Note: the PDK is modified. The flow below ran on IHP SG13G2 with a modified .lib file, in which the cells' delays, pin capacitances and power were randomly rescaled. The results are therefore not those of the original IHP SG13G2. The other PDK files (.lef, .gds, wire RC) are unchanged.

### src/rtl/dmem_arb_pkg.sv
// Shared types for the data-memory arbiter.
// Size codes, FSM states and load/store lane masks.
package dmem_arb_pkg;

  typedef enum logic [1:0] {
    SZ_BYTE = 2'b00,
    SZ_HALF = 2'b01,
    SZ_WORD = 2'b10
  } size_t;

  typedef enum logic [1:0] {
    IDLE,
    ACCESS,
    WRITE,
    RESP
  } state_t;

  localparam logic [31:0] LANE_B = 32'h0000_00ff;
  localparam logic [31:0] LANE_H = 32'h0000_ffff;

endpackage

### src/rtl/dmem_lane_unit.sv
// Byte-lane logic: load sign/zero extension and sub-word store merge.
// Ports: size, uns, rd, old_word, wdata in; rdata, new_word out.
module dmem_lane_unit
  import dmem_arb_pkg::*;
#(
  parameter int WIDTH = 32
) (
  input  logic [1:0]       size,
  input  logic             uns,
  input  logic [WIDTH-1:0] rd,
  input  logic [WIDTH-1:0] old_word,
  input  logic [WIDTH-1:0] wdata,
  output logic [WIDTH-1:0] rdata,
  output logic [WIDTH-1:0] new_word
);

  logic [WIDTH-1:0] mask;

  // Size 2'b11 falls through to the word case.
  always_comb begin
    rdata = rd;
    mask  = '1;
    unique case (1'b1)
      (size == SZ_BYTE): begin
        rdata = {{(WIDTH-8){rd[7] & ~uns}}, rd[7:0]};
        mask  = WIDTH'(LANE_B);
      end
      (size == SZ_HALF): begin
        rdata = {{(WIDTH-16){rd[15] & ~uns}}, rd[15:0]};
        mask  = WIDTH'(LANE_H);
      end
      default: ;
    endcase
  end

  assign new_word = (old_word & ~mask) | (wdata & mask);

endmodule

### src/rtl/dmem_arbiter.sv
// Round-robin two-port data RAM controller with sub-word RMW stores.
// Ports: clk_i, rst_i, req0/1_*, rsp0/1_*, ram_we_o/ram_a_o/ram_wd_o, ram_rd_i.
module dmem_arbiter
  import dmem_arb_pkg::*;
#(
  parameter int WIDTH     = 32,
  parameter int ADDR_USED = 17
) (
  input  logic             clk_i,
  input  logic             rst_i,
  input  logic             req0_valid_i,
  output logic             req0_ready_o,
  input  logic             req0_we_i,
  input  logic [1:0]       req0_size_i,
  input  logic             req0_unsigned_i,
  input  logic [WIDTH-1:0] req0_addr_i,
  input  logic [WIDTH-1:0] req0_wdata_i,
  output logic             rsp0_valid_o,
  output logic [WIDTH-1:0] rsp0_rdata_o,
  input  logic             req1_valid_i,
  output logic             req1_ready_o,
  input  logic             req1_we_i,
  input  logic [1:0]       req1_size_i,
  input  logic             req1_unsigned_i,
  input  logic [WIDTH-1:0] req1_addr_i,
  input  logic [WIDTH-1:0] req1_wdata_i,
  output logic             rsp1_valid_o,
  output logic [WIDTH-1:0] rsp1_rdata_o,
  output logic             ram_we_o,
  output logic [WIDTH-1:0] ram_a_o,
  output logic [WIDTH-1:0] ram_wd_o,
  input  logic [WIDTH-1:0] ram_rd_i
);

  state_t               state_q;
  logic                 rr_q;
  logic                 port_q;
  logic                 we_q;
  logic [1:0]           size_q;
  logic                 uns_q;
  logic [ADDR_USED-1:0] addr_q;
  logic [WIDTH-1:0]     wdata_q;
  logic [WIDTH-1:0]     rdata_q;
  logic [WIDTH-1:0]     merge_q;

  logic             idle;
  logic             gnt0;
  logic             gnt1;
  logic [WIDTH-1:0] ext_rd;
  logic [WIDTH-1:0] new_word;
  logic             unused_hi;

  assign unused_hi = ^{req0_addr_i[WIDTH-1:ADDR_USED],
                       req1_addr_i[WIDTH-1:ADDR_USED]};

  // Ready is held low while reset is asserted.
  assign idle = (state_q == IDLE) & ~rst_i;
  assign gnt0 = idle & req0_valid_i & (~req1_valid_i | ~rr_q);
  assign gnt1 = idle & req1_valid_i & (~req0_valid_i | rr_q);

  assign req0_ready_o = gnt0;
  assign req1_ready_o = gnt1;

  dmem_lane_unit #(.WIDTH(WIDTH)) u_lane (
    .size     (size_q),
    .uns      (uns_q),
    .rd       (ram_rd_i),
    .old_word (merge_q),
    .wdata    (wdata_q),
    .rdata    (ext_rd),
    .new_word (new_word)
  );

  always_ff @(posedge clk_i or posedge rst_i) begin
    if (rst_i) begin
      state_q <= IDLE;
      rr_q    <= 1'b0;
      port_q  <= 1'b0;
      we_q    <= 1'b0;
      size_q  <= 2'b00;
      uns_q   <= 1'b0;
      addr_q  <= '0;
      wdata_q <= '0;
      rdata_q <= '0;
      merge_q <= '0;
    end else begin
      unique case (state_q)
        IDLE: begin
          if (gnt0 | gnt1) begin
            state_q <= ACCESS;
            port_q  <= gnt1;
            rr_q    <= gnt0;
            we_q    <= gnt1 ? req1_we_i : req0_we_i;
            size_q  <= gnt1 ? req1_size_i : req0_size_i;
            uns_q   <= gnt1 ? req1_unsigned_i : req0_unsigned_i;
            addr_q  <= gnt1 ? req1_addr_i[ADDR_USED-1:0]
                            : req0_addr_i[ADDR_USED-1:0];
            wdata_q <= gnt1 ? req1_wdata_i : req0_wdata_i;
          end
        end
        ACCESS: begin
          rdata_q <= we_q ? '0 : ext_rd;
          merge_q <= ram_rd_i;
          state_q <= (we_q & ~size_q[1]) ? WRITE : RESP;
        end
        WRITE:   state_q <= RESP;
        RESP:    state_q <= IDLE;
        default: state_q <= IDLE;
      endcase
    end
  end

  logic acc;
  logic wr;
  logic rsp;

  assign acc = (state_q == ACCESS);
  assign wr  = (state_q == WRITE);
  assign rsp = (state_q == RESP);

  assign ram_a_o  = (acc | wr) ? {{(WIDTH-ADDR_USED){1'b0}}, addr_q} : '0;
  assign ram_we_o = (acc & we_q & size_q[1]) | wr;
  assign ram_wd_o = wr ? new_word
                  : (acc & we_q & size_q[1]) ? wdata_q : '0;

  assign rsp0_valid_o = rsp & ~port_q;
  assign rsp1_valid_o = rsp & port_q;
  assign rsp0_rdata_o = rsp0_valid_o ? rdata_q : '0;
  assign rsp1_rdata_o = rsp1_valid_o ? rdata_q : '0;

endmodule

### config.mk
export PLATFORM = ihp-sg13g2
export DESIGN_NAME = dmem_arbiter
export DESIGN_NICKNAME = d
export VERILOG_FILES = /design/src/rtl/dmem_arb_pkg.sv /design/src/rtl/dmem_lane_unit.sv /design/src/rtl/dmem_arbiter.sv
export SDC_FILE = /design/constraint.sdc
export NUM_CORES = 1
export LEC_CHECK = 0
export BUFFER_PORTS_ARGS = -buffer_cell sg13g2_buf_2
export CELL_PAD_IN_SITES_DETAIL_PLACEMENT = 1
export CELL_PAD_IN_SITES_GLOBAL_PLACEMENT = 2
export CORE_MARGIN = 20
export CORE_UTILIZATION = 28
export CTS_CLUSTER_DIAMETER = 40
export CTS_CLUSTER_SIZE = 5
export DETAILED_ROUTE_END_ITERATION = 10
export HOLD_SLACK_MARGIN = 0.15
export LIB_FILES = /design/modified/sg13g2_stdcell_typ_1p20V_25C.lib
export PLACE_DENSITY_LB_ADDON = 0.1
export SKIP_CTS_REPAIR_TIMING = 1
export SLEW_MARGIN = 25
export SYNTH_ARGS = -nofsm -noshare
export SYNTH_HDL_FRONTEND = slang
export SYNTH_SLANG_ARGS = --single-unit
export TNS_END_PERCENT = 5
### constraint.sdc
create_clock -name clk_i -period 4.3 [get_ports clk_i]
set_input_delay 0.645 -clock clk_i [delete_from_list [all_inputs] [get_ports clk_i]]
set_output_delay 0.645 -clock clk_i [all_outputs]
set_load 0.03 [all_outputs]
### ihp-sg13g2_excerpts/config.mk
# Some lines of ihp-sg13g2/config.mk
# The design's config.mk overrides what is set with ?=.
export DONT_USE_CELLS += \
sg13g2_lgcp_1 \
sg13g2_sighold \
sg13g2_slgcp_1 \
sg13g2_dfrbp_2
export IO_PLACER_V ?= Metal2
export IO_PLACER_H ?= Metal3
export CORE_MARGIN ?= 17.5
export PLACE_DENSITY ?= 0.65
export MIN_ROUTING_LAYER    ?= Metal2
export MAX_ROUTING_LAYER    ?= Metal5
### ihp-sg13g2_excerpts/tech.lef
# Some lines of ihp-sg13g2/lef/sg13g2_tech.lef
LAYER Metal2
  TYPE ROUTING ;
  DIRECTION VERTICAL ;
  PITCH 0.48 ;
  WIDTH 0.20 ;
END Metal2
LAYER Metal3
  TYPE ROUTING ;
  DIRECTION HORIZONTAL ;
  PITCH 0.42 ;
  WIDTH 0.20 ;
END Metal3
LAYER Metal4
  TYPE ROUTING ;
  DIRECTION VERTICAL ;
  PITCH 0.48 ;
  WIDTH 0.20 ;
END Metal4
LAYER Metal5
  TYPE ROUTING ;
  DIRECTION HORIZONTAL ;
  PITCH 0.42 ;
  WIDTH 0.20 ;
END Metal5
# Some lines of ihp-sg13g2/lef/sg13g2_stdcell.lef
SITE CoreSite
  CLASS CORE ;
  SIZE 0.48 BY 3.78 ;
END CoreSite
### ihp-sg13g2_excerpts/setRC.tcl
# Some lines of ihp-sg13g2/setRC.tcl
# Resistance in kohm and capacitance in pF, per um of wire. Final timing uses extracted values instead.
set_layer_rc -layer Metal2 -resistance 2.53519E-03 -capacitance 1.69121E-04
set_layer_rc -layer Metal3 -resistance 1.54329E-03 -capacitance 1.82832E-04
set_layer_rc -layer Metal4 -resistance 6.31424E-04 -capacitance 1.66454E-04
set_layer_rc -layer Metal5 -resistance 6.84051E-04 -capacitance 8.57431E-05
set_wire_rc -signal -resistance 2.07259E-03 -capacitance 1.73072E-04
set_wire_rc -clock -resistance 2.48603E-03 -capacitance 1.44812E-04
### ihp-sg13g2_excerpts/modified/cells.lib
/* modified .lib (not the original values) */
/* Excerpt of the modified library that the flow read. Cells: for some kinds of gate, the type with
   the most instances after synthesis (run 1). Some cells of the worst setup path after synthesis
   (run 1) are included. Some of that path's arcs have their delay table, with only the index points
   near the path's slews and loads. Further tables are examples, with their first few index points
   only. Other cells, attributes and tables are omitted. */
/* /design/modified/sg13g2_stdcell_typ_1p20V_25C.lib (modified) */
library (sg13g2_stdcell_typ_1p20V_25C) {
  delay_model : table_lookup;
  capacitive_load_unit (1,pf);
  leakage_power_unit : "1pW";
  time_unit : "1ns";
  voltage_unit : "1V";
  nom_voltage : 1.2;
  power_lut_template (POWER_7x7ds1) {
    variable_1 : input_transition_time;
    variable_2 : total_output_net_capacitance;
  }
  lu_table_template (TIMING_DELAY_7x7ds1) {
    variable_1 : input_net_transition;
    variable_2 : total_output_net_capacitance;
  }
  power_lut_template (passive_POWER_7x1ds1) {
    variable_1 : input_transition_time;
  }
  cell (sg13g2_a21o_1) {
    area : 12.7008;
    cell_leakage_power : 99.7265;
    pin (X) {
      direction : "output";
      function : "((A1*A2)+B1)";
      timing () {
        related_pin : "A1";
        timing_sense : positive_unate;
        timing_type : combinational;
        cell_rise (TIMING_DELAY_7x7ds1) {
          index_1 ("0.0186, 0.0966");
          index_2 ("0.001, 0.0234, 0.039");
          values ( \
            "0.0920763, 0.172664, 0.222839", \
            "0.132973, 0.213703, 0.263854" \
          );
        }
      }
    }
    pin (A1) {
      direction : "input";
      capacitance : 0.00296216;
      rise_capacitance : 0.00295388;
      fall_capacitance : 0.00297046;
    }
    pin (A2) {
      direction : "input";
      capacitance : 0.00306;
      rise_capacitance : 0.00310802;
      fall_capacitance : 0.00301198;
    }
    pin (B1) {
      direction : "input";
      capacitance : 0.00286848;
      rise_capacitance : 0.0029386;
      fall_capacitance : 0.00279837;
    }
  }
  cell (sg13g2_and2_1) {
    area : 9.072;
    cell_leakage_power : 136.234;
    pin (X) {
      direction : "output";
      function : "(A*B)";
      timing () {
        related_pin : "A";
        timing_sense : positive_unate;
        timing_type : combinational;
        cell_rise (TIMING_DELAY_7x7ds1) {
          index_1 ("0.0186, 0.0966, 0.174");
          index_2 ("0.001, 0.0234, 0.039");
          values ( \
            "0.0722643, 0.147239, 0.194876", \
            "0.107351, 0.183387, 0.23094", \
            "0.130376, 0.207313, 0.255112" \
          );
        }
      }
    }
    pin (A) {
      direction : "input";
      capacitance : 0.00312735;
      rise_capacitance : 0.00312958;
      fall_capacitance : 0.00312511;
    }
    pin (B) {
      direction : "input";
      capacitance : 0.00311943;
      rise_capacitance : 0.00318508;
      fall_capacitance : 0.00305377;
    }
  }
  cell (sg13g2_buf_1) {
    area : 7.2576;
    cell_leakage_power : 65.087;
    pin (X) {
      direction : "output";
      function : "A";
    }
    pin (A) {
      direction : "input";
      capacitance : 0.00296504;
      rise_capacitance : 0.00300348;
      fall_capacitance : 0.00292661;
    }
  }
  cell (sg13g2_buf_8) {
    area : 23.5872;
    pin (X) {
      direction : "output";
      function : "A";
      timing () {
        related_pin : "A";
        timing_sense : positive_unate;
        timing_type : combinational;
        cell_rise (TIMING_DELAY_7x7ds1) {
          index_1 ("0.0186, 0.0966, 0.174");
          index_2 ("0.001, 0.1872");
          values ( \
            "0.106154, 0.244551", \
            "0.177989, 0.318621", \
            "0.224724, 0.369086" \
          );
        }
      }
    }
    pin (A) {
      direction : "input";
      capacitance : 0.0112212;
      rise_capacitance : 0.0114086;
      fall_capacitance : 0.0110338;
    }
  }
  cell (sg13g2_dfrbpq_1) {
    area : 48.9888;
    cell_leakage_power : 408.413;
    pin (Q) {
      direction : "output";
      function : "IQ";
      timing () {
        related_pin : "CLK";
        timing_sense : non_unate;
        timing_type : rising_edge;
        cell_rise (TIMING_DELAY_7x7ds1) {
          index_1 ("0.0186, 0.0966, 0.174");
          index_2 ("0.001, 0.0234");
          values ( \
            "0.211021, 0.299101", \
            "0.261742, 0.350598", \
            "0.296395, 0.385088" \
          );
        }
      }
    }
    pin (CLK) {
      direction : "input";
      capacitance : 0.00293586;
      rise_capacitance : 0.00314751;
      fall_capacitance : 0.00268893;
      internal_power () {
        rise_power (passive_POWER_7x1ds1) {
          index_1 ("0.0186, 0.0966");
          values ( \
            "0.0157969, 0.0152445" \
          );
        }
      }
    }
    pin (D) {
      direction : "input";
      capacitance : 0.0015048;
      rise_capacitance : 0.0014941;
      fall_capacitance : 0.0015155;
    }
    pin (RESET_B) {
      direction : "input";
      capacitance : 0.00539186;
      rise_capacitance : 0.00540239;
      fall_capacitance : 0.00538308;
    }
    ff (IQ,IQN) {
      clear : "RESET_B'";
      clocked_on : "CLK";
      next_state : "D";
    }
  }
  cell (sg13g2_inv_1) {
    area : 5.4432;
    cell_leakage_power : 66.7834;
    pin (Y) {
      direction : "output";
      function : "!(A)";
      timing () {
        related_pin : "A";
        timing_sense : negative_unate;
        timing_type : combinational;
        cell_rise (TIMING_DELAY_7x7ds1) {
          index_1 ("0.0186, 0.0966, 0.174");
          index_2 ("0.001, 0.0234, 0.039");
          values ( \
            "0.0351656, 0.145174, 0.219114", \
            "0.0681151, 0.217818, 0.294705", \
            "0.0845754, 0.275361, 0.361215" \
          );
        }
      }
    }
    pin (A) {
      direction : "input";
      capacitance : 0.00309685;
      rise_capacitance : 0.00315274;
      fall_capacitance : 0.00304097;
    }
  }
  cell (sg13g2_mux2_1) {
    area : 18.144;
    cell_leakage_power : 216.778;
    pin (X) {
      direction : "output";
      function : "(!S*A0)+(S*A1)";
      timing () {
        related_pin : "A0";
        timing_sense : positive_unate;
        timing_type : combinational;
        cell_rise (TIMING_DELAY_7x7ds1) {
          index_1 ("0.0186, 0.0966, 0.174");
          index_2 ("0.001, 0.0234, 0.039");
          values ( \
            "0.146193, 0.276873, 0.359014", \
            "0.21191, 0.343205, 0.425525", \
            "0.256629, 0.389577, 0.472162" \
          );
        }
      }
    }
    pin (A0) {
      direction : "input";
      capacitance : 0.00278055;
      rise_capacitance : 0.00282301;
      fall_capacitance : 0.00273808;
    }
    pin (A1) {
      direction : "input";
      capacitance : 0.00288461;
      rise_capacitance : 0.0029269;
      fall_capacitance : 0.00284232;
    }
    pin (S) {
      direction : "input";
      capacitance : 0.00505031;
      rise_capacitance : 0.00509659;
      fall_capacitance : 0.00500403;
    }
  }
  cell (sg13g2_nand2_1) {
    area : 7.2576;
    pin (Y) {
      direction : "output";
      function : "!(A*B)";
      timing () {
        related_pin : "B";
        timing_sense : negative_unate;
        timing_type : combinational;
        cell_fall (TIMING_DELAY_7x7ds1) {
          index_1 ("0.0186, 0.0966");
          index_2 ("0.001, 0.0234, 0.039");
          values ( \
            "0.0669663, 0.244814, 0.366451", \
            "0.114016, 0.315265, 0.438398" \
          );
        }
      }
    }
    pin (A) {
      direction : "input";
      capacitance : 0.0032611;
      rise_capacitance : 0.00330823;
      fall_capacitance : 0.00321397;
    }
    pin (B) {
      direction : "input";
      capacitance : 0.00336528;
      rise_capacitance : 0.00349851;
      fall_capacitance : 0.00323203;
    }
  }
  cell (sg13g2_nand4_1) {
    area : 10.8864;
    cell_leakage_power : 103.476;
    pin (Y) {
      direction : "output";
      function : "!(A*B*C*D)";
      internal_power () {
        related_pin : "D";
        rise_power (POWER_7x7ds1) {
          index_1 ("0.0186, 0.0966");
          index_2 ("0.001, 0.0234, 0.039");
          values ( \
            "0.00350738, 0.00345104, 0.00344703", \
            "0.00320353, 0.00332602, 0.00324939" \
          );
        }
      }
    }
    pin (A) {
      direction : "input";
      capacitance : 0.00324426;
      rise_capacitance : 0.00327979;
      fall_capacitance : 0.00320873;
    }
    pin (B) {
      direction : "input";
      capacitance : 0.00340168;
      rise_capacitance : 0.00351089;
      fall_capacitance : 0.00329247;
    }
    pin (C) {
      direction : "input";
      capacitance : 0.00342285;
      rise_capacitance : 0.00354641;
      fall_capacitance : 0.00329928;
    }
    pin (D) {
      direction : "input";
      capacitance : 0.00338925;
      rise_capacitance : 0.00352704;
      fall_capacitance : 0.00325148;
    }
  }
  cell (sg13g2_nor2b_1) {
    area : 9.072;
    pin (Y) {
      direction : "output";
      function : "!(A+!B_N)";
      timing () {
        related_pin : "A";
        timing_sense : negative_unate;
        timing_type : combinational;
        cell_rise (TIMING_DELAY_7x7ds1) {
          index_1 ("0.0966, 0.174");
          index_2 ("0.0234, 0.039");
          values ( \
            "0.258267, 0.372927", \
            "0.300739, 0.417206" \
          );
        }
      }
    }
    pin (A) {
      direction : "input";
      capacitance : 0.00318659;
      rise_capacitance : 0.00326714;
      fall_capacitance : 0.00310604;
    }
    pin (B_N) {
      direction : "input";
      capacitance : 0.00246986;
      rise_capacitance : 0.00250278;
      fall_capacitance : 0.00243696;
    }
  }
  cell (sg13g2_nor3_1) {
    area : 9.072;
    cell_leakage_power : 69.4114;
    pin (Y) {
      direction : "output";
      function : "!(A+B+C)";
    }
    pin (A) {
      direction : "input";
      capacitance : 0.00328197;
      rise_capacitance : 0.00323744;
      fall_capacitance : 0.00332648;
    }
    pin (B) {
      direction : "input";
      capacitance : 0.00329426;
      rise_capacitance : 0.00328379;
      fall_capacitance : 0.00330475;
    }
    pin (C) {
      direction : "input";
      capacitance : 0.00315965;
      rise_capacitance : 0.00324404;
      fall_capacitance : 0.00307526;
    }
  }
  cell (sg13g2_nor3_2) {
    area : 16.3296;
    pin (Y) {
      direction : "output";
      function : "!(A+B+C)";
      timing () {
        related_pin : "C";
        timing_sense : negative_unate;
        timing_type : combinational;
        cell_rise (TIMING_DELAY_7x7ds1) {
          index_1 ("0.0186, 0.0966");
          index_2 ("0.001, 0.0468, 0.078");
          values ( \
            "0.0587983, 0.321978, 0.496264", \
            "0.0882998, 0.359206, 0.534402" \
          );
        }
      }
    }
    pin (A) {
      direction : "input";
      capacitance : 0.00627806;
      rise_capacitance : 0.00620636;
      fall_capacitance : 0.00634976;
    }
    pin (B) {
      direction : "input";
      capacitance : 0.00626946;
      rise_capacitance : 0.00626766;
      fall_capacitance : 0.00627125;
    }
    pin (C) {
      direction : "input";
      capacitance : 0.00607332;
      rise_capacitance : 0.00626003;
      fall_capacitance : 0.00588659;
    }
  }
  cell (sg13g2_o21ai_1) {
    area : 9.072;
    cell_leakage_power : 132.972;
    pin (Y) {
      direction : "output";
      function : "!((A1+A2)*B1)";
      timing () {
        related_pin : "A1";
        timing_sense : negative_unate;
        timing_type : combinational;
        cell_rise (TIMING_DELAY_7x7ds1) {
          index_1 ("0.0186, 0.0966");
          index_2 ("0.001, 0.0234, 0.039");
          values ( \
            "0.098257, 0.328732, 0.486546", \
            "0.140162, 0.376367, 0.534598" \
          );
        }
      }
      internal_power () {
        related_pin : "B1";
        rise_power (POWER_7x7ds1) {
          index_1 ("0.0186, 0.0966");
          index_2 ("0.001, 0.0234, 0.039");
          values ( \
            "0.00258921, 0.00337439, 0.00336273", \
            "0.00235473, 0.00301353, 0.00307311" \
          );
        }
      }
    }
    pin (A1) {
      direction : "input";
      capacitance : 0.0043493;
      rise_capacitance : 0.00446879;
      fall_capacitance : 0.00422981;
    }
    pin (A2) {
      direction : "input";
      capacitance : 0.00430937;
      rise_capacitance : 0.00455053;
      fall_capacitance : 0.00406822;
    }
    pin (B1) {
      direction : "input";
      capacitance : 0.00414042;
      rise_capacitance : 0.00425651;
      fall_capacitance : 0.00402434;
    }
  }
  cell (sg13g2_or3_1) {
    area : 12.7008;
    cell_leakage_power : 92.6615;
    pin (X) {
      direction : "output";
      function : "(A+B+C)";
      timing () {
        related_pin : "A";
        timing_sense : positive_unate;
        timing_type : combinational;
        cell_rise (TIMING_DELAY_7x7ds1) {
          index_1 ("0.0186, 0.0966, 0.174");
          index_2 ("0.001, 0.0234");
          values ( \
            "0.0768221, 0.157314", \
            "0.125476, 0.206438", \
            "0.158554, 0.240816" \
          );
        }
      }
    }
    pin (A) {
      direction : "input";
      capacitance : 0.00347627;
      rise_capacitance : 0.00349045;
      fall_capacitance : 0.0034621;
    }
    pin (B) {
      direction : "input";
      capacitance : 0.00338702;
      rise_capacitance : 0.00343627;
      fall_capacitance : 0.00333778;
    }
    pin (C) {
      direction : "input";
      capacitance : 0.00322013;
      rise_capacitance : 0.00334918;
      fall_capacitance : 0.00309109;
    }
  }
  cell (sg13g2_tielo) {
    area : 7.2576;
    cell_leakage_power : 64.7898;
    pin (L_LO) {
      direction : "output";
      function : "0";
    }
  }
}
(results with the modified .lib)
---- Word level (Yosys, flattened, before mapping) ----
Cells that the tools add are included.
cells by class
  $add $sub $neg .......................... 0
  multiply operators ...................... 0
  divide/modulo/power cells ............... 0
  $lt $le $gt $ge ......................... 0
  eq/ne operators ......................... 5
  shifts and indexed selects .............. 0
  mux-type cells .......................... 16
  bitwise operators ....................... 28
  reduce and logical (&&, ||, !) cells .... 3
operator list
  kind                count
  $mux 32             6
  $pmux 32 s2         2
  $and 32x32->32      2
  $mux 17             2
  $not 32->32         1
  $or 32x32->32       1
  $and 1x1->1         12
  $pmux 2 s4          1
  $not 1->1           7
  $or 1x1->1          5
  $eq 2x1->1 const B  2
  $eq 2x2->1 const B  2
  $logic_not 2->1     2
  $mux 2              2
  $mux 1              3
  $ne 2x1->1 const B  1
  $reduce_and 2->1    1
storage, ports and cells
  bits in registers ....................... 121
  latch bits .............................. 0
  memory bits (writable) .................. 0
  memory bits (read-only) ................. 0
  bits of input ports ..................... 172
  word-level logic and storage cells ...... 62
  memories ................................ 0

---- Logic depth before layout (Yosys ltp) ----
Gate-level depths: netlist (run 1).
  word-level depth ........................ 7
  gate-level depth with buffers ........... 7
  depth with buffers taken out ............ 3

---- Hierarchy ----
Synthesis (run 1) repeated with hierarchy kept, for this count alone.
unflattened totals
  cells, all modules ...................... 792
  area, all modules ....................... 12434.5 µm²
by module, submodules not included
  module          times used  cells each  area each (µm²)  seq. area each (µm²)
  dmem_arbiter    1           701         11253.3          5927.6
  dmem_lane_unit  1           91          1181.2           0.0

---- Least setup slack after synthesis (run 1) ----
Ideal clock, no wire load.
  kind .................................... input-to-output
  from .................................... input port rst_i
  to ...................................... output port req1_ready_o
  arrival time ............................ 1.804 ns
  slack ................................... 1.851 ns
  stages .................................. 5
  cell sequence ........................... nor3_2 buf_8 buf_8 nand2_1 nor2b_1
between the ends
  longest elaborated chain between the ends .. 4
RTL lines
  item                      RTL line            source
  start: declaration        dmem_arbiter.sv:10  input logic rst_i,
  $not 1->1                 dmem_arbiter.sv:57  assign idle = (state_q == IDLE) & ~rst_i;
  $and 1x1->1               dmem_arbiter.sv:57
  $and 1x1->1 (2 in a row)  dmem_arbiter.sv:59  assign gnt1 = idle & req1_valid_i & (~req0_valid_i | rr_q);
  end: declaration          dmem_arbiter.sv:21  output logic req1_ready_o,
No other way between the ends.

---- Worst setup path in the final report (run 1) ----
  from .................................... register state_q[1]
  to ...................................... output port ram_wd_o[20]
between the ends
  longest elaborated chain between the ends .. 5
  elaborated cells between the ends (all ways) .. 6
  those cells by class .................... eq/ne: 2; mux: 2; bitwise: 2
RTL lines
  item                      RTL line             source
  start: declaration        dmem_arbiter.sv:35   state_t state_q;
  start signal: assignment  dmem_arbiter.sv:104  state_q <= (we_q & ~size_q[1]) ? WRITE : RESP;
  $eq 2x1->1                dmem_arbiter.sv:117  assign acc = (state_q == ACCESS);
  $and 1x1->1 (2 in a row)  dmem_arbiter.sv:124  : (acc & we_q & size_q[1]) ? wdata_q : '0;
  $mux 32                   dmem_arbiter.sv:124
  $mux 32 *                 dmem_arbiter.sv:123  assign ram_wd_o = wr ? new_word
  end: declaration          dmem_arbiter.sv:31   output logic [WIDTH-1:0] ram_wd_o,
Every way passes the cells marked *; elsewhere a longest branch is shown, timed or not.

---- Use of the excerpt's cells after synthesis (run 1) ----
instances and area
  library cell      count  total area (µm²)
  dfrbpq_1          113    5535.7
  nand4_1           106    1154.0
  o21ai_1           85     771.1
  and2_1            59     535.2
  inv_1             35     190.5
  buf_1             34     246.8
  nor3_1            32     290.3
  nand2_1           27     196.0
  mux2_1            25     453.6
  a21o_1            19     241.3
  buf_8             12     283.0
  nor2b_1           3      27.2
  nor3_2            1      16.3
  or3_1             1      12.7
  tielo             1      7.3
  other types (16)  195    2121.0
  all cells         748    12082.0

---- Slew, load and delay along the worst setup path after synthesis (run 1) ----
Ideal clock, no wire load.
start of the path
  kind .................................... input-to-output
  arrival at the input port ............... 0.6450 ns
arc by arc
  library cell  timing arc  transitions   input slew (ns)  fanout  output load (pF)  cell delay (ns)  arrival at the output (ns)
  nor3_2        C to Y      fall to rise  0.0000           1       0.0114            0.1112           0.7562
  buf_8         A to X      rise to rise  0.1392           10      0.1254            0.2990           1.0552
  buf_8         A to X      rise to rise  0.1470           10      0.0354            0.2349           1.2901
  nand2_1       B to Y      rise to fall  0.0696           3       0.0094            0.1701           1.4602
  nor2b_1       A to Y      fall to rise  0.1635           1       0.0300            0.3442           1.8043
end of the path
  arrival time ............................ 1.8043 ns
  required time ........................... 3.6550 ns
  slack ................................... 1.8507 ns

(results with the modified .lib)
==> results of run 1 <==
## critical path: cells and delay by family (launching register included)
kind	cells	cell delay [ps]
AO/OA/AOI/OAI	2	430
flip-flops	1	310
AND/OR/NAND/NOR	1	340
buffers and inverters	4	1280
## layout make-up
class / instances / area (um2) / area share
Sequential cell: 113 / 5540 / 0.334
Tie cell: 15 / 109 / 0.00656
Clock buffer: 49 / 1500 / 0.0907
Inverter: 36 / 200 / 0.0120
Clock inverter: 15 / 81.6 / 0.00492
Timing Repair Buffer: 443 / 4060 / 0.245
Multi-Input combinational cell: 495 / 5100 / 0.307
## synthesized netlist by cell type, drive strengths merged (17+ instances only)
library cell,number,area (um2)
mux2,25,454
nor3,33,307
nand3,62,562
buf,103,1240
and3,17,216
and2,59,535
a21o,19,241
o21ai,85,771
inv,36,198
dfrbpq,113,5540
nand2,28,207
nand4,106,1150
a21oi,18,169
## power breakdown
group          switching, uW  internal, uW
sequential               201          3000
combinational           1240           871
clock                    507          1140
## flip-flops by register name (all words and copies together) (netlist names)
name	flops
rr_q	1
wdata_q	32
addr_q	17
we_q	1
merge_q	24
uns_q	1
state_q	2
rdata_q	32
size_q	2
port_q	1
## routing by layer
| layer | share of wire | GRT usage | vias up |
|---|---|---|---|
| Metal5 | 0 | 0 | - |
| Metal3 | 0.50 | 0.146 | 73 |
| Metal2 | 0.49 | 0.178 | 3219 |
| Metal1 | - | - | 3582 |
| Metal4 | 0.0078 | 0.000142 | 0 |
## logic make-up (layout without fill, tap and decap cells)
group,after synthesis,in the layout,share of synthesized area
other,1,15,0.000601
flip-flops,113,113,0.458
multiplexers,25,25,0.0375
AND/OR/NAND/NOR,330,330,0.266
AO/OA/AOI/OAI,140,140,0.119
buffers and inverters,139,543,0.119
## worst max path at each step
stage	from	end	slack, ps	cells after the start
after floorplan	rst_i	addr_q[0]	1500	1
after global placement	rst_i	wdata_q[22]	1190	7
after detailed placement	rst_i	wdata_q[23]	1130	7
after CTS	state_q[1]	ram_wd_o[19]	350	7
after global routing	state_q[0]	rsp0_rdata_o[27]	100	6
final	state_q[1]	ram_wd_o[20]	400	7
## per-stage QoR
step / setup WS [ps] / cell area (um2) / hold WS (ps)
finish: 404 / 16600 / 154
global route: 99.9 / 16600 / 152
CTS: 345 / 15900 / 55.2
detailed placement: 1130 / 14300 / 443
global placement: 1190 / 14300 / 426
floorplan: 1500 / 12200 / 396
==> metrics.md, run 1 <==
| Metric | Value |
|---|---|
| Layout overhead on the synthesized area | `37.3%` |
| FILL cells | `3,062` |
| Routed Antenna Nets | `0` |
| Metal3 routed WL | `19.3 mm` |
| Vias in the first global route | `7,626` |
| Global-route wire length before repair | `56.1 mm` |
| Cell chain of the critical path | `buf_1 -> nand2b_1 -> a21oi_2 -> buf_1 -> buf_1 -> a21o_1 -> buf_2` |
| CTS clk-pin slew, worst paths | `50 ps` |
| Max_slew headroom | `0.784` |
| Crit path largest cell delay | `370 ps` |
| Largest net degree at the start of global routing | `17` |
| Chip Height | `248 um` |
| Most common cell after layout, fill and taps aside | `buf_2` |
| Setup total negative slack | `0 ps` |
| Vias | `6,874` |
| Fin util | `0.392` |
| Synth Warn # | `1` |
| # setup viols final | `0` |
| Largest driver fanout on the critical path | `7` |
| Clk root buf | `buf_8` |
| Final period util | `0.906` |
| Worst Reg-to-Reg Cells | `8` |
| Initial Utilization | `0.285` |
| Fin. Hold Viols | `0` |
| WL final | `38.1 mm` |
| 1st-pass router iterations | `4` |
| Worst Max-Slew Pin Slew | `542 ps` |
| Total Routing Usage GR | `0.0804` |
| Critical Path RT | `3650 ps` |
| Initial antenna violation count | `0` |
| Post-detail-place hpwl | `31.5 mm` |
| Max-Cap Viols | `0` |
| Hold EP | `wdata_q[28]` |
| Reg2reg setup slack | `680 ps` |
| Max Root-Sink Buffers | `3` |
| Top cell by count, worst path | `buf_1` |
| Syn avg cell area | `16.2 um2` |
| Metal4 routed WL | `297 um` |
| Violated checks | `max-fanout violations` |
| Nets | `1,325` |
| RSZ-0062 raised after global routing | `no` |
| Fin cells | `1,166` |
| Clk_skew | `10.3 ps` |
| Worst hold path stage count | `3` |
| # placed instances | `1,061` |
| Clk Latency, worst-skew pair | `890 ps` |
| Total core area | `42,300 um2` |
| Vias per inst | `5.90` |
| Tapcells | `0` |
| Yosys cell types | `31` |
| Fraction of layout cells with a size suffix above 1 | `0.272` |
| FP Rows | `54` |
| Iter 0 DRT Violations | `292` |
| DR WL/cell | `32.7 um` |
| Fin. max-slew vios | `0` |
| CP Capture Type | `output port` |
| Drt drc | `0` |
| Grt total ovfl | `0` |
| Cell Pwr Density | `419 nW/um2` |
| Max-fanout violation count | `1` |
| #FFs+latches synth | `113` |
| CP Class | `reg2out` |
| Startpoint types | `register` |
| VDD IR-drop max | `7.90 mV` |
| Gp weighted congestion | `0.601` |
| CTS Buf Count | `49` |
| Min Tclk post-route | `3900 ps` |
| # diodes | `0` |
| Synth Flop Type | `dfrbpq_1` |
| Syn Inst Count | `748` |
| H-tree Lvls | `5` |
| CP arrival | `3250 ps` |
| Hold crit path type | `in2reg` |
| HP Start | `req1_wdata_i[28]` |
| Total die area | `61,400 um2` |
| Origin of the critical flop-to-flop path | `state_q[1]` |
| Crit-path slowest cell | `buf_1` |
| Power consumption | `6960 uW` |
| Most frequent cells in the layout | `buf_2 (261), buf_1 (141), dfrbpq_1 (113), nand4_1 (106), o21ai_1 (85)` |
| TritonCTS clock tree | `built` |
| Leakage power | `1.72 uW` |
| I/O Buffers | `259` |
| Seq/Total Area, Yosys | `0.458` |
| Post-Syn Area | `12,100 um2` |
| Worst reg2reg endpoint | `wdata_q[5]` |
| Die W | `248 um` |
| Clock sink total | `113` |
| # IOs | `305` |
| Wl on Metal2 | `18.6 mm` |
| Fmax | `257 MHz` |
| Status | `complete, but fails checks` |
Note: power is estimated with default switching activity, not from simulation.
==> run 2: changes to the inputs <==
--- a/config.mk
+++ b/config.mk
@@ -20,5 +20,6 @@
 export SLEW_MARGIN = 25
 export SYNTH_ARGS = -nofsm -noshare
 export SYNTH_HDL_FRONTEND = slang
+export SYNTH_HIERARCHICAL = 1
 export SYNTH_SLANG_ARGS = --single-unit
 export TNS_END_PERCENT = 5
(results with the modified .lib)
==> run 2 against run 1 <==
Via count shrank 2.0%. Die area down 1.3%. Count of clock-buffer cells in the layout unchanged. Sequential share of layout area down 2.7 points. Non-clock buffer count grew 66. Highest routed layer unchanged. Critical path type unchanged. Area after synthesis down 1.5%. The run still ends with max-fanout violations unresolved. Critical endpoint is now ram_a_o[7]. Routed wire length down 4.5%. Sequential power down 3%.
==> metrics.md, run 2 <==
| Metric | Value |
|---|---|
| Status | `complete, but fails checks` |
| Violated checks | `max-fanout violations` |
| Critical path buffers and inverters | `4` |
| Routed Antenna Nets | `0` |
| Vias | `6,736` |
| Max Root-Sink Buffers | `3` |
| RSZ-0062 raised after global routing | `no` |
| Leakage power | `1.55 uW` |
| I/O Buffers | `259` |
| Metal3 routed WL | `17.1 mm` |
| Total core area | `41,300 um2` |
| Gp weighted congestion | `0.571` |
| HP Start | `req0_valid_i` |
| CTS Buf Count | `49` |
| Max_slew headroom | `0.778` |
| Largest regs | `rdata_q (32), wdata_q (32), merge_q (24)` |
| Synth Warn # | `4` |
| Clock sink total | `113` |
| Initial Utilization | `0.288` |
| Final period util | `0.919` |
| Hold crit path type | `in2reg` |
| Hold EP | `port_q` |
| Tapcells | `0` |
| CTS clk-pin slew, worst paths | `50 ps` |
| Crit path largest cell delay | `480 ps` |
| Syn Inst Count | `776` |
| Worst hold path stage count | `3` |
| Post-detail-place hpwl | `28.4 mm` |
| Total Routing Usage GR | `0.0752` |
| CP top delay family | `buffers and inverters` |
| # IOs | `305` |
| Clk root buf | `buf_8` |
| Fraction of layout cells with a size suffix above 1 | `0.251` |
| Setup total negative slack | `0 ps` |
| Crit-path slowest cell | `buf_1` |
| Placed Area | `14,200 um2` |
| Metal4 routed WL | `236 um` |
| Grt total ovfl | `0` |
| Nets | `1,428` |
| # setup viols final | `0` |
| DR WL/cell | `28.7 um` |
| Min Tclk post-route | `3950 ps` |
| Clk Latency, worst-skew pair | `890 ps` |
| Critical Path RT | `3650 ps` |
| WL final | `36.4 mm` |
| Initial antenna violation count | `0` |
| Most frequent cells in the layout | `buf_2 (263), dlygate4sd3_1 (138), nand2_1 (120), dfrbpq_1 (113), buf_1 (108)` |
| Syn avg cell area | `15.3 um2` |
| Global-route wire length before repair | `51.6 mm` |
| FP Rows | `53` |
| Startpoint types | `register` |
| Fin. max-slew vios | `0` |
| Drt drc | `0` |
| Cell Pwr Density | `407 nW/um2` |
| Worst reg2reg endpoint | `wdata_q[28]` |
| TritonCTS clock tree | `built` |
| Total die area | `60,600 um2` |
| Wl on Metal2 | `19.1 mm` |
| Top cell by count, worst path | `buf_1` |
| Largest net degree at the start of global routing | `17` |
| H-tree Lvls | `5` |
| Max-fanout violation count | `1` |
| Post-route cell area | `18,000 um2` |
| Reg2reg setup slack | `500 ps` |
| Worst Reg-to-Reg Cells | `8` |
| CP arrival | `3310 ps` |
| Most common cell after layout, fill and taps aside | `buf_2` |
| Cell chain of the critical path | `nand2b_1 -> buf_1 -> buf_1 -> buf_1 -> a21oi_1 -> buf_2` |
| Origin of the critical flop-to-flop path | `state_q[0]` |
| Fmax | `253 MHz` |
| # diodes | `0` |
| CP Class | `reg2out` |
| Die W | `246 um` |
| Largest driver fanout on the critical path | `8` |
| Layout overhead on the synthesized area | `51.6%` |
| Post-Syn Area | `11,900 um2` |
| Chip Height | `246 um` |
| 1st-pass router iterations | `4` |
| CP Capture Type | `output port` |
| VDD IR-drop max | `5.23 mV` |
| Iter 0 DRT Violations | `251` |
| Worst Max-Slew Pin Slew | `556 ps` |
| Max-Cap Viols | `0` |
| Fin. Hold Viols | `0` |
| Vias per inst | `5.31` |
| Clk_skew | `13.1 ps` |
| Vias in the first global route | `7,133` |
-- run 2: per-layer routing --
| metal | GRT usage | share of wire |
|---|---|---|
| Metal5 | 0 | 0 |
| Metal2 | 0.174 | 0.52 |
| Metal3 | 0.131 | 0.47 |
| Metal4 | 0.00100 | 0.0065 |
-- run 2: how the worst max path moves through the flow --
stage	from	to	slack, ps	cells past startpoint
after floorplan	rst_i	addr_q[0]	1500	1
after global placement	rst_i	wdata_q[28]	910	8
after detailed placement	rst_i	addr_q[2]	810	8
after global routing	state_q[1]	ram_a_o[0]	30	6
final	state_q[1]	ram_a_o[7]	350	6
after CTS	size_q[1]	ram_wd_o[26]	150	7
-- run 2: area by class of cell --
class | instances | area [um2]
Clock buffer | 49 | 1500
Clock inverter | 15 | 81.6
Fill cell | 2924 | 23200
Inverter | 89 | 501
Multi-Input combinational cell | 479 | 4880
Sequential cell | 113 | 5540
Tie cell | 15 | 109
Timing Repair Buffer | 509 | 5420
-- run 2: worst min-delay path, cell delays in order --
cell and delay, ps:
buf_2 130, nand3_1 150, a21o_1 150
-- run 2: power by group --
part           switching (uW)  internal [uW]
Sequential                195           2890
Combinational            1310           1300
Clock                     506           1140
-- run 2: through the flow --
| stage | setup WS [ps] | power (uW) | instances | hold slack [ps] | util |
|---|---|---|---|---|---|
| finish | 348 | 7340 | 1269 | 269 | 0.437 |
| global route | 33.8 | 7700 | 1269 | 239 | 0.437 |
| CTS | 154 | 7060 | 1131 | 11.7 | 0.383 |
| detailed placement | 813 | 5410 | 1067 | 415 | 0.344 |
| global placement | 905 | 5400 | 1067 | 407 | 0.344 |
| floorplan | 1500 | 4760 | 790 | 396 | - |
==> run 3: changes to the inputs <==
--- a/config.mk
+++ b/config.mk
@@ -15,11 +15,11 @@
 export DETAILED_ROUTE_END_ITERATION = 10
 export HOLD_SLACK_MARGIN = 0.15
 export LIB_FILES = /design/modified/sg13g2_stdcell_typ_1p20V_25C.lib
+export MAX_ROUTING_LAYER = Metal4
 export PLACE_DENSITY_LB_ADDON = 0.1
 export SKIP_CTS_REPAIR_TIMING = 1
 export SLEW_MARGIN = 25
 export SYNTH_ARGS = -nofsm -noshare
 export SYNTH_HDL_FRONTEND = slang
-export SYNTH_HIERARCHICAL = 1
 export SYNTH_SLANG_ARGS = --single-unit
 export TNS_END_PERCENT = 5
==> constraint.sdc (replaced) <==
create_clock -name clk_i -period 3.4 [get_ports clk_i]
set_input_delay 0.51 -clock clk_i [delete_from_list [all_inputs] [get_ports clk_i]]
set_output_delay 0.51 -clock clk_i [all_outputs]
set_load 0.03 [all_outputs]
(results with the modified .lib)
==> run 3 against run 2 <==
The run still ends with max-fanout violations unresolved. Largest cell class is now buffers. Count of clock-buffer cells in the layout unchanged. Combinational power increased by 13%. Sequential share of layout area decreased by 0.70 points. Sequential cell count unchanged. Routed wire length increased by 10%. Sequential power increased by 31%. Clock skew decreased by 1.0 ps.
==> metrics.md, run 3 (synthesis gave the netlist of run 1 again) <==
| Metric | Value |
|---|---|
| Power consumption | `9090 uW` |
| Grt total ovfl | `0` |
| CP Capture Type | `output port` |
| Layout overhead on the synthesized area | `52.9%` |
| Total Routing Usage GR | `0.112` |
| # placed instances | `1,070` |
| Max-fanout violation count | `1` |
| Gp weighted congestion | `0.759` |
| Vias per inst | `5.78` |
| Initial Utilization | `0.285` |
| Total core area | `42,300 um2` |
| RSZ-0062 raised after global routing | `yes` |
| Tapcells | `0` |
| Post-detail-place hpwl | `31.9 mm` |
| Min Tclk post-route | `3260 ps` |
| Drt drc | `0` |
| Fin cells | `1,276` |
| Fmax | `307 MHz` |
| Violated checks | `max-fanout violations` |
| Startpoint types | `register` |
| Iter 0 DRT Violations | `407` |
| I/O Buffers | `259` |
| Clk_skew | `12.0 ps` |
| Hold crit path type | `in2reg` |
| Wl on Metal2 | `20.6 mm` |
| Status | `complete, but fails checks` |
| H-tree Lvls | `5` |
| Largest driver fanout on the critical path | `8` |
| Fin. Hold Viols | `0` |
| WL final | `40.1 mm` |
| Die W | `248 um` |
| Worst Max-Slew Pin Slew | `524 ps` |
| Leakage power | `1.60 uW` |
| Max Root-Sink Buffers | `3` |
| CTS clk-pin slew, worst paths | `50 ps` |
| Nets | `1,435` |
| Most frequent cells in the layout | `buf_2 (268), buf_1 (137), dlygate4sd3_1 (137), dfrbpq_1 (112), nand4_1 (106)` |
| Fin util | `0.436` |
| Most common cell after layout, fill and taps aside | `buf_2` |
| FP Rows | `54` |
| TritonCTS clock tree | `built` |
| Placed Area | `14,400 um2` |
| # IOs | `305` |
| DR top layer | `Metal4` |
| # diodes | `0` |
| Initial antenna violation count | `0` |
| Fin. max-slew vios | `0` |
| Vias | `7,371` |
| 1st-pass router iterations | `4` |
| CTS Buf Count | `49` |
| Global-route wire length before repair | `56.3 mm` |
| Hold Slack | `129 ps` |
| Metal4 routed WL | `501 um` |
| Vias in the first global route | `7,593` |
| Total die area | `61,400 um2` |
| Post-route cell area | `18,500 um2` |
| Largest net degree at the start of global routing | `17` |
| Routed Antenna Nets | `0` |
| Critical Path RT | `2890 ps` |
| Largest regs | `rdata_q (32), wdata_q (32), merge_q (24)` |
| CP Class | `reg2out` |
| VDD IR-drop max | `6.74 mV` |
| Clk root buf | `buf_8` |
| Final period util | `0.959` |
| DR WL/cell | `31.4 um` |
| Metal3 routed WL | `19.1 mm` |
| Clock sink total | `113` |
| Chip Height | `248 um` |
| Max_slew headroom | `0.791` |
| Fraction of layout cells with a size suffix above 1 | `0.269` |
| CP arrival | `2750 ps` |
| Max-Cap Viols | `0` |
| # setup viols final | `0` |
| FILL cells | `2,929` |
| Cell Pwr Density | `492 nW/um2` |
| Clk Latency, worst-skew pair | `900 ps` |
-- run 3: cell types whose count changed in the layout (fill, tap and decap cells not counted), moves of 16 or more --
cell	change
nand4_1	+106
nand2_1	-95
a22oi_1	-84
nand3_1	+60
a21oi_1	-53
inv_1	-53
o21ai_1	+52
mux2_1	-32
nor3_1	+32
buf_1	+29
and2_1	-21
a221oi_1	+16
and3_1	+16
-- run 3: through the flow --
| step | setup slack (ps) | setup TNS (ps) |
|---|---|---|
| 3_5_place_dp | 112 | 0 |
| 3_3_place_gp | 606 | 0 |
| 2_1_floorplan | 731 | 0 |
| 5_1_grt | -46.3 | -104 |
| 6_report | 140 | 0 |
| 4_1_cts | -438 | -12600 |
-- run 3: path summary, 6_finish.rpt --
path | startpoint | end | slack, ps | cells past startpoint
max in group asynchronous | rst_i | merge_q[8] | 2040 | 4
min | req0_wdata_i[21] | wdata_q[21] | 130 | 3
max | state_q[1] | ram_wd_o[31] | 140 | 6
min in group asynchronous | rst_i | merge_q[30] | 540 | 3
max reg2reg | state_q[1] | addr_q[8] | 200 | 7
min reg2reg | rr_q | rr_q | 460 | 1
-- run 3: critical path, cell delays in order (launching register included) --
cell and delay, ps:
dfrbpq_1 330, buf_8 240, nand3b_1 250, a21oi_2 290, buf_2 290, a21o_1 180, buf_2 270
-- run 3: layout make-up --
class                      count  area, um2  area share
clock inverter                15       81.6     0.00442
inverter                      36        205      0.0111
sequential                   113       5540       0.300
clock buffer                  49       1500      0.0814
tie                           15        109     0.00589
multi-input combinational    495       5130       0.278
timing repair buffer         553       5900       0.320
-- run 3: per-layer routing --
metal	vias to the layer above	global-route usage
Metal5	-	-
Metal4	0	0
Metal1	3807	-
Metal3	91	0.143
Metal2	3473	0.185
-- run 3: report_power, final --
group | internal [uW] | switching, uW | total (uW)
combinational | 1320 | 1630 | 2950
clock | 1440 | 641 | 2080
sequential | 3800 | 259 | 4060
